`src/rtl/fb_arbiter.sv`:
```
// Frame-buffer port arbiter: display read > screen clear > buffered pixel writes,
// sharing one synchronous single-port RAM.
module fb_arbiter #(
    parameter int FB_DEPTH   = 307200,
    parameter int FIFO_DEPTH = 4
) (
    input  logic        clk,
    input  logic        rstn,
    input  logic        disp_en,
    input  logic [18:0] disp_addr,
    output logic [11:0] disp_data,
    input  logic        wr_valid,
    output logic        wr_ready,
    input  logic [18:0] wr_addr,
    input  logic [11:0] wr_data,
    input  logic        clr_start,
    input  logic [11:0] clr_color,
    output logic        clr_busy,
    output logic        mem_en,
    output logic        mem_we,
    output logic [18:0] mem_addr,
    output logic [11:0] mem_wdata,
    input  logic [11:0] mem_rdata
);

    localparam int          PW        = (FIFO_DEPTH > 1) ? $clog2(FIFO_DEPTH) : 1;
    localparam logic [18:0] LAST_ADDR = 19'(FB_DEPTH - 1);

    typedef enum logic [1:0] {IDLE, DRAIN, CLEAR} state_t;

    state_t        state, state_nxt;
    logic [18:0]   fifo_addr [FIFO_DEPTH];
    logic [11:0]   fifo_data [FIFO_DEPTH];
    logic [PW-1:0] rd_ptr, wr_ptr;
    logic [PW:0]   count;
    logic [18:0]   clr_cnt, clr_cnt_nxt;
    logic [11:0]   color;
    logic          push, pop, clr_wr, fifo_empty, fifo_full;

    assign fifo_empty = (count == '0);
    assign fifo_full  = (count == (PW+1)'(FIFO_DEPTH));
    assign wr_ready   = rstn && (state == IDLE) && !fifo_full;
    assign push       = wr_valid && wr_ready;
    assign clr_busy   = (state == DRAIN) || (state == CLEAR);
    assign disp_data  = mem_rdata;

    always_comb begin
        state_nxt   = state;
        clr_cnt_nxt = clr_cnt;
        pop         = 1'b0;
        clr_wr      = 1'b0;
        mem_en      = 1'b0;
        mem_we      = 1'b0;
        mem_addr    = disp_addr;
        mem_wdata   = fifo_data[rd_ptr];

        // the display path is combinational, so it must be gated while in reset
        if (rstn && disp_en) begin
            mem_en = 1'b1;
        end else if (rstn && state == CLEAR) begin
            mem_en    = 1'b1;
            mem_we    = 1'b1;
            mem_addr  = clr_cnt;
            mem_wdata = color;
            clr_wr    = 1'b1;
        end else if (rstn && !fifo_empty) begin
            pop      = 1'b1;
            mem_en   = 1'b1;
            mem_we   = 1'b1;
            mem_addr = fifo_addr[rd_ptr];
        end

        case (state)
            IDLE: begin
                if (clr_start) begin
                    state_nxt   = DRAIN;
                    clr_cnt_nxt = '0;
                end
            end
            DRAIN: begin
                if (fifo_empty || (count == (PW+1)'(1) && pop))
                    state_nxt = CLEAR;
            end
            CLEAR: begin
                if (clr_wr) begin
                    if (clr_cnt == LAST_ADDR) begin
                        state_nxt   = IDLE;
                        clr_cnt_nxt = '0;
                    end else begin
                        clr_cnt_nxt = clr_cnt + 19'd1;
                    end
                end
            end
            default: state_nxt = IDLE;
        endcase
    end

    always_ff @(posedge clk or negedge rstn) begin
        if (!rstn) begin
            state   <= IDLE;
            clr_cnt <= '0;
            color   <= 12'h000;
            rd_ptr  <= '0;
            wr_ptr  <= '0;
            count   <= '0;
        end else begin
            state   <= state_nxt;
            clr_cnt <= clr_cnt_nxt;
            if (state == IDLE && clr_start)
                color <= clr_color;
            if (push)
                wr_ptr <= wr_ptr + 1'b1;
            if (pop)
                rd_ptr <= rd_ptr + 1'b1;
            case ({push, pop})
                2'b10:   count <= count + 1'b1;
                2'b01:   count <= count - 1'b1;
                default: count <= count;
            endcase
        end
    end

    // storage carries no reset; pointers and count define validity
    always_ff @(posedge clk) begin
        if (push) begin
            fifo_addr[wr_ptr] <= wr_addr;
            fifo_data[wr_ptr] <= wr_data;
        end
    end

endmodule

```
`config.mk`:
```
export PLATFORM = ihp-sg13g2
export DESIGN_NAME = fb_arbiter
export DESIGN_NICKNAME = d
export VERILOG_FILES = /design/src/rtl/fb_arbiter.sv
export SDC_FILE = /design/constraint.sdc
export NUM_CORES = 1
export LEC_CHECK = 0
export BUFFER_PORTS_ARGS = -buffer_cell sg13g2_buf_2
export CORE_MARGIN = 17
export CORE_UTILIZATION = 45
export DETAILED_ROUTE_END_ITERATION = 6
export PLACE_DENSITY = 0.68
export SLEW_MARGIN = 20
export SYNTH_ARGS = -nofsm -noshare
export SYNTH_HDL_FRONTEND = slang
export SYNTH_SLANG_ARGS = --single-unit
```
`constraint.sdc`:
```
create_clock -name clk -period 1.71 [get_ports clk]
set_input_delay 0.2565 -clock clk [delete_from_list [all_inputs] [get_ports clk]]
set_output_delay 0.2565 -clock clk [all_outputs]
set_load 0.01 [all_outputs]
```
==> metrics, run 1 <==
layout cell share with drive strength beyond 1=approximately 22%; Ys Warns=1; clk_skew=approximately 0.011 ns; Leak Pwr=around 1000 nW; MaxCap Viol Count=0; chip height=215 µm; clk buf depth=3; sequential area share after synthesis=54.8%; fin. max-slew vios=0; full die area=around 46000 µm²; routed length on Metal3=approximately 12000 µm; first-pass GRT wire length=around 43000 µm; critical path class=reg2out; Pwr per Cell Area=910 nW/µm²; Area Growth Syn to Fin=24.0%; starting density of the core=45.9%; die span in x=215 µm; RSZ-0062 raised after global routing=true; # rows=47; Worst IR Drop VDD=between 15000 and 20000 µV; Metal4 wire len=~900 µm; ant diodes=0; FF+latch count, synth=164; Mean Syn Cell Area=~24 µm²; antenna violations before repair=0; # DRC=0; placed cell count=840; Final min period=between 1.5 and 2 ns; Routed Wire Length=28200 µm; fill count=1603; CTS Root Cell=buf_8; 1st-pass router iterations=5; gr ovfl total=0; fmax=a little over 600 MHz; # setup viols final=0; TritonCTS Buffers=between 40 and 50; failing checks=fanout limit; DRT antenna net count=0; Metal2 wire length=15300 µm; Required @ worst endpoint=approximately 1.5 ns; clock slew at reported path FFs=0.03 ns; CORE AREA=between 30000 and 40000 µm²; vias in the first global route=6020; Synth Instances=between 600 and 700; Post-Syn Area=14700 µm²; post-DR vias/cell=~6; overall power=approximately 0.017 W; Fin. Hold Viols=0; WP data arrival=about 1.4 ns; clock sinks=roughly 160; Synth cell types=35; status=complete, but fails checks; vias=5584; Final HPWL DP=about 21000 µm; most frequent cells in the layout=158 x dfrbpq_1, 149 x mux2_1, 124 x tiehi; worst skew pair latency=between 0.3 and 0.4 ns; most common cell after layout, fill and taps aside=dfrbpq_1; TritonCTS clock tree=done; Final Util=56.8%; hold_buf cts=0; fin crit share=a little over nine tenths; max_slew headroom=approximately 83%; Reg2Reg Depth=6; WHS Path Cells=2; Critical Path Start Type=flop; worst slew pin tran=~0.42 ns; Setup crit end kind=output pin; Final nets=between 900 and 1000; Routed WL per cell=30.9 µm; global placement routability congestion=0.476; worst hold path type=in2reg; CP Max Fanout=8; Port Buffers=between 100 and 150; gr usage total=about 8.2%; pins over their fanout limit=1; fin cells=just over 900; largest net degree at the start of global routing=17; Final TNS setup=0 ns; I/O pins=about 130; Well Taps=0; initial drt markers=273; H-tree levels=5
sequential cells by signal (all words and copies together), names as in the netlist:
name and count:
count 3, clr_cnt 19, wr_ptr 2, rd_ptr 2
fifo_addr 76, state 2, color 12, fifo_data 48
metal layers:
| layer | vias to the layer above | share of wire, % | global-route usage (%) |
|---|---|---|---|
| Metal5 | - | 0 | 0 |
| Metal4 | 0 | 3.2 | 0.249 |
| Metal3 | 141 | 42 | 13.0 |
| Metal2 | 2592 | 54 | 20.4 |
| Metal1 | 2851 | - | - |
cells by family (layout without fill, tap and decap cells):
| logic type | Yosys count | after routing | synth area share (%) |
|---|---|---|---|
| other cells | 1 | 124 | 0.0495 |
| flops | 164 | 164 | 54.8 |
| simple gates | 121 | 121 | 7.35 |
| xor+xnor | 10 | 10 | 0.990 |
| mux | 180 | 180 | 26.5 |
| compound gates | 70 | 70 | 4.80 |
| buf+inv | 68 | 242 | 5.53 |
critical path: stages (launching register included):
cell and delay (ns):
dfrbpq_2 0.20, buf_1 0.09, nor3_2 0.12, nor2_2 0.10
buf_8 0.10, buf_8 0.08, a22oi_1 0.12, o21ai_1 0.10
buf_2 0.10
path summary, 6_finish.rpt:
check                             endpoint  slack (ns)             from
max                            mem_addr[2]        0.05         count[2]
min                               color[9]        0.08     clr_color[9]
max reg2reg                fifo_addr[0][8]        0.18         state[0]
min reg2reg                fifo_data[0][0]        0.31  fifo_data[0][0]
max in group asynchronous         color[0]        0.85             rstn
min in group asynchronous         state[0]        0.09             rstn
power breakdown:
part           switching, W  internal [W]
logic               0.00172       0.00266
registers          0.000619       0.00750
clock network       0.00126       0.00278
stage by stage:
stage / hold WS, ns / setup slack [ns] / area, µm²
after floorplan: 0.289 / 0.416 / 15600
after global routing: 0.0323 / -0.0594 / 18200
after CTS: 0.0538 / 0.00311 / 18000
final: 0.0780 / 0.0550 / 18200
after detailed placement: 0.310 / 0.121 / 16300
after global placement: 0.308 / 0.140 / 16300
synth_stat cells:
library cell  number  area share (%)
mux2_1           149              18
nand2_1           38             1.9
buf_2              8            0.49
nand3_1           13            0.80
buf_1             32             1.6
nand2b_1           7            0.43
dfrbpq_1         164              55
buf_8             18             2.9
or3_1              1           0.087
xnor2_1            8            0.79
o21ai_1           36             2.2
nor2b_1            3            0.19
or2_2              2            0.15
nor2_1            19            0.94
buf_4              3            0.30
nand2b_2           1           0.099
nor3_1            10            0.62
nand4_1            8            0.59
a221oi_1           1           0.099
and2_1             5            0.31
a22oi_1           21             1.6
nor4_2             1            0.15
inv_1              7            0.26
mux4_1            31             8.1
a21oi_1            5            0.31
a21o_1             7            0.61
nor3_2             2            0.22
or2_1              1           0.062
tiehi              1           0.049
xor2_1             2            0.20
and4_1             1           0.099
nor2_2             2            0.15
nand3b_1           2            0.17
and3_1             2            0.17
nor4_1             3            0.22
repair_timing:
item,in CTS,in global routing
pin swaps,2,9
endpoints found under the hold margin,0,0
resized for setup,15,17
setup endpoints to repair,28,47
setup buffers,4,16
final cells by class:
class / count / area, µm² / share of cell area [%]
inverter: 7 / 38.1 / 0.210
timing repair buffer: 182 / 1840 / 10.1
clock buffer: 49 / 1500 / 8.27
multi-input combinational: 381 / 5830 / 32.1
sequential: 164 / 8050 / 44.3
clock inverter: 4 / 21.8 / 0.120
tie: 124 / 900 / 4.95
Note: power is estimated with default switching activity, not from simulation.
==> inputs of run 2 (changes only) <==
- clock period: 1.71 -> 1.99 ns (I/O delays scaled with it)
==> metrics, run 2 (synthesized netlist as in run 1, its figures left out) <==
Area Growth Syn to Fin=20.9%; Leak Pwr=1010 nW (+0.56%); Top Registers=fifo_addr: 76 flops, fifo_data: 48 flops, clr_cnt: 19 flops; chip height=215 µm (unchanged); clock sinks=164 (unchanged); TritonCTS clock tree=done; Final Cell Area=17700 µm² (-2.4%); Largest Register=fifo_addr; gate family responsible for the most delay along the worst path=buffers and inverters; clock slew at reported path FFs=0.03 ns (about the same); # setup viols final=0 (unchanged); Worst IR Drop VDD=5840 µV (-62%); CTS Root Cell=buf_8; max FFs per register=76 (unchanged); Final HPWL DP=21300 µm (-0.21%); most frequent cells in the layout=162 x dfrbpq_1, 149 x mux2_1, 124 x tiehi; I/O pins=126 (unchanged); worst skew pair latency=0.38 ns (about the same); first-pass GRT wire length=42100 µm (-1.7%); TritonCTS Buffers=49 (unchanged); 1st-pass router iterations=4 (-1); Gate power share=24.5% (-2.0 points); pins over their fanout limit=1 (unchanged); WP data arrival=1.57 ns (+0.17 ns); CORE AREA=32000 µm² (unchanged); Routed Wire Length=27800 µm (-1.4%); Final min period=1.87 ns; slowest CP cell=dfrbpq_1; worst slew pin tran=0.393 ns (-0.0320 ns); Routed WL per cell=31.1 µm (+0.59%); Fin. Hold Viols=0 (unchanged); Final Util=55.5% (-1.4 points); worst hold path type=in2reg; clk_skew=0.0127 ns (+0.00173 ns); switching share of power=21.7% (-0.045 points); CP Max Fanout=8 (unchanged); Final TNS setup=0 ns (unchanged); vias in the first global route=5856 (-2.7%); # DRC=0 (unchanged); vias=5390 (-3.5%); Required @ worst endpoint=1.69 ns (+0.24 ns); Int Power=0.0109 W (-16%); critical path cell sequence=nor2b_1, buf_2, buf_2, buf_1, a22oi_1, o21ai_1, buf_2; CP peak stage delay=0.23 ns (+0.03 ns); gr usage total=8.15% (-0.044 points); starting density of the core=45.9% (unchanged); sw power=0.00302 W (-16%); MaxCap Viol Count=0 (unchanged); die span in x=215 µm (unchanged); CP bufs+invs=4 (unchanged); ant diodes=0 (unchanged); status=complete, but fails checks; Well Taps=0 (unchanged); overall power=0.0139 W (-16%); antenna violations before repair=0 (unchanged); critical path class=reg2out; failing checks=fanout limit; fin. max-slew vios=0 (unchanged); gr ovfl total=0 (unchanged); max_slew headroom=84.3% (+1.3 points); post-DR vias/cell=6.04 (-1.5%); RSZ-0062 raised after global routing=false; Final nets=970 (-1.8%); # rows=47 (unchanged); register share of total power=50.5% (+1.4 points); layout cell share with drive strength beyond 1=19.5% (-2.6 points); H-tree levels=5 (unchanged); fin crit share=approximately 94%; DRT antenna net count=0 (unchanged); clk buf depth=3 (unchanged); Critical Path Start Type=flop; full die area=46000 µm² (unchanged); Setup crit end kind=output pin; fmax=~540 MHz; most common cell after layout, fill and taps aside=dfrbpq_1; clock share of power=25.0% (+0.6 points); crit-path most repeated cell=buf_2; global placement routability congestion=0.475 (about the same); initial drt markers=257 (-5.9%); Pwr per Cell Area=783 nW/µm² (-14%); hold slack=0.113 ns (+0.0355 ns); Port Buffers=101 (unchanged); largest net degree at the start of global routing=17 (unchanged); placed cell area=16200 µm² (-0.76%)
## run 2: cell count changes in the layout (fill, tap and decap cells not counted)
cell      change
nor3_1        +1
nor3_2        -1
dfrbpq_1      +4
buf_1         +3
buf_4         -3
buf_16        -1
buf_8        -14
buf_2         -3
dfrbpq_2      -4
nor2b_2       -1
nor2b_1       +1
## run 2: cell type report
class / instances / area (µm²)
fill: 1687 / 14200
inverter: 7 / 38.1
tie: 124 / 900
clock inverter: 4 / 21.8
clock buffer: 49 / 1500
timing repair buffer: 164 / 1420
multi-input combinational: 381 / 5820
sequential: 164 / 8040
## run 2: final timing paths
path,startpoint,to,slack (ns),cells after the start
max,state[1],mem_addr[13],0.12,7
min,clr_color[7],color[7],0.11,2
max reg2reg,state[1],fifo_data[0][4],0.29,6
min reg2reg,fifo_addr[2][13],fifo_addr[2][13],0.31,1
max in group asynchronous,rstn,clr_cnt[18],1.08,4
min in group asynchronous,rstn,color[8],0.33,2
## run 2: worst reg2reg max path: cells and delay by family (launching register included)
family / cells / stage delay (ns)
simple gates: 4 / 0.82
mux: 1 / 0.22
buf+inv: 1 / 0.31
flops: 1 / 0.22
## run 2: power groups by stage
stage | clock (W) | sequential [W] | combinational (W)
floorplan | 0 | 0.00677 | 0.00265
global placement | 0 | 0.00697 | 0.00337
detailed placement | 0 | 0.00705 | 0.00342
CTS | 0.00350 | 0.00702 | 0.00345
global route | 0.00367 | 0.00713 | 0.00370
finish | 0.00347 | 0.00701 | 0.00340
## run 2: through the flow
step           cells  setup WS [ns]
3_5_place_dp     840          0.251
6_report         893          0.124
2_1_floorplan    737          0.654
5_1_grt          893         0.0127
3_3_place_gp     840          0.268
4_1_cts          893         0.0231
## run 2: timing repair
| item | 4_1_cts | 5_1_grt |
|---|---|---|
| hold buffers | 0 | 0 |
| setup buffers | 0 | 0 |
| resized for setup | 1 | 8 |
| setup endpoints to repair | 2 | 27 |
## run 2: layer usage
layer   global-route usage [%]  wire (µm)
Metal5                       0          0
Metal3                    12.3      11600
Metal2                    21.2      15300
Metal4                  0.0861        852
==> inputs of run 3 (changes only) <==
- BUFFER_PORTS_ARGS: -buffer_cell sg13g2_buf_2 -> -buffer_cell sg13g2_buf_4
==> metrics, run 3 (synthesized netlist as in run 1, its figures left out) <==
status=complete, but fails checks; failing checks=fanout limit; global placement routability congestion=0.476 (+0.15%); Top Registers=fifo_addr: 76 flops, fifo_data: 48 flops, clr_cnt: 19 flops; antenna violations before repair=0 (unchanged); full die area=46000 µm² (unchanged); Routed Wire Length=27700 µm (-0.20%); hold slack=0.122 ns (+0.00875 ns); clk buf depth=3 (unchanged); WP data arrival=1.54 ns (-0.03 ns); # rows=47 (unchanged); Final HPWL DP=21200 µm (-0.80%); Pwr per Cell Area=768 nW/µm² (-1.9%); ant diodes=0 (unchanged); post-DR vias/cell=6.08 (+0.78%); chip height=215 µm (unchanged); gr usage total=8.12% (-0.030 points); max_slew headroom=81.0% (-3.4 points); MaxCap Viol Count=0 (unchanged); starting density of the core=45.9% (unchanged); worst hold path type=in2reg; DRT antenna net count=0 (unchanged); CTS Root Cell=buf_8; TritonCTS Buffers=49 (unchanged); fmax=544 MHz (+1.5%); Fin. Hold Viols=0 (unchanged); most frequent cells in the layout=163 x dfrbpq_1, 149 x mux2_1, 124 x tiehi; RSZ-0062 raised after global routing=false; pre-CTS setup slack=0.243 ns (-0.00798 ns); # DRC=0 (unchanged); fin. max-slew vios=0 (unchanged); Well Taps=0 (unchanged); initial drt markers=222 (-14%); Final TNS setup=0 ns (unchanged); H-tree levels=5 (unchanged); layout cell share with drive strength beyond 1=21.1% (+1.6 points); fin crit share=92.4% (-1.4 points); critical path cell sequence=buf_2, mux4_1, a22oi_1, o21ai_1, buf_4; Final Util=57.5% (+2.1 points); Final min period=1.84 ns (-0.0279 ns); overall power=0.0141 W (+1.8%); clk_skew=0.00971 ns (-0.00299 ns); slowest CP cell=dfrbpq_2; vias in the first global route=5824 (-0.55%); Routed WL per cell=31.1 µm (about the same); most common cell after layout, fill and taps aside=dfrbpq_1; CP Max Fanout=7 (-1); Worst IR Drop VDD=7110 µV (+22%); pins over their fanout limit=1 (unchanged); first-pass GRT wire length=42400 µm (+0.60%); Port Buffers=101 (unchanged); Setup crit end kind=output pin; I/O pins=126 (unchanged); CP peak stage delay=0.29 ns (+0.06 ns); Critical Path Start Type=flop; Area Growth Syn to Fin=25.5%; # setup viols final=0 (unchanged); vias=5426 (+0.67%); die span in x=215 µm (unchanged); TritonCTS clock tree=done; worst slew pin tran=0.478 ns (+0.0848 ns); gr ovfl total=0 (unchanged); largest net degree at the start of global routing=17 (unchanged); setup ws final=0.152 ns (+0.0279 ns); max FFs per register=76 (unchanged); Largest Register=fifo_addr; clock slew at reported path FFs=0.03 ns (about the same); worst skew pair latency=0.37 ns (about the same); Leak Pwr=998 nW (-1.2%); clock sinks=164 (unchanged); 1st-pass router iterations=4 (unchanged); critical path class=reg2out; CORE AREA=32000 µm² (unchanged); Final nets=969 (-0.10%); Required @ worst endpoint=1.69 ns (about the same)
run 3: cell types whose count changed in the layout (fill, tap and decap cells not counted):
cell,previous run,this run
buf_4,1,103
buf_8,34,40
nand2_1,37,38
nand2_2,1,0
nor2b_2,0,1
buf_2,111,18
nor2b_1,3,2
dfrbpq_2,2,1
dfrbpq_1,162,163
buf_1,51,35
run 3: per-layer routing:
metal	share of wire (%)	track usage [%]	routed length, µm	vias up
Metal3	44	12.9	12200	72
Metal5	0	0	0	-
Metal4	1.8	0.105	501	0
Metal1	-	-	-	2819
Metal2	54	20.3	15100	2535
run 3: final cells by class:
cell class | instances | area [µm²]
clock buffers | 49 | 1500
clock inverters | 4 | 21.8
fillers | 1583 | 13600
inverters | 7 | 38.1
multi-input cells | 381 | 5820
flip-flops and latches | 164 | 8040
tie cells | 124 | 900
repair buffers | 163 | 2080
run 3: worst paths after layout:
path	start	endpoint	slack [ns]	cells after the start
hold / removal	clr_color[0]	color[0]	0.12	2
max in group asynchronous	rstn	rd_ptr[1]	1.31	3
hold reg to reg	fifo_data[2][10]	fifo_data[2][10]	0.31	1
setup reg to reg	state[1]	fifo_data[3][2]	0.29	6
min in group asynchronous	rstn	count[1]	0.34	2
setup / recovery	rd_ptr[0]	mem_addr[17]	0.15	5
run 3: metrics by stage:
step / instances / instance area [µm²]
finish: 892 / 18400
global placement: 837 / 16800
global route: 892 / 18400
CTS: 892 / 18400
floorplan: 737 / 15600
detailed placement: 837 / 16800
run 3: repair_timing:
item | in CTS | in global routing
pin swaps | 1 | 0
resized for setup | 3 | 4
endpoints found under the setup margin | 15 | 8
setup buffers | 2 | 0
hold buffers | 0 | 0
run 3: worst max-delay path, delay by kind of cell, from the launching register on:
kind	cells	cell delay [ns]
mux	1	0.27
compound gates	2	0.30
flops	1	0.29
buf+inv	2	0.32
run 3: power by group:
group	internal, W	switching, W	total, W
sequential	0.00644	0.000556	0.00700
clock	0.00239	0.00110	0.00349
combinational	0.00226	0.00139	0.00365
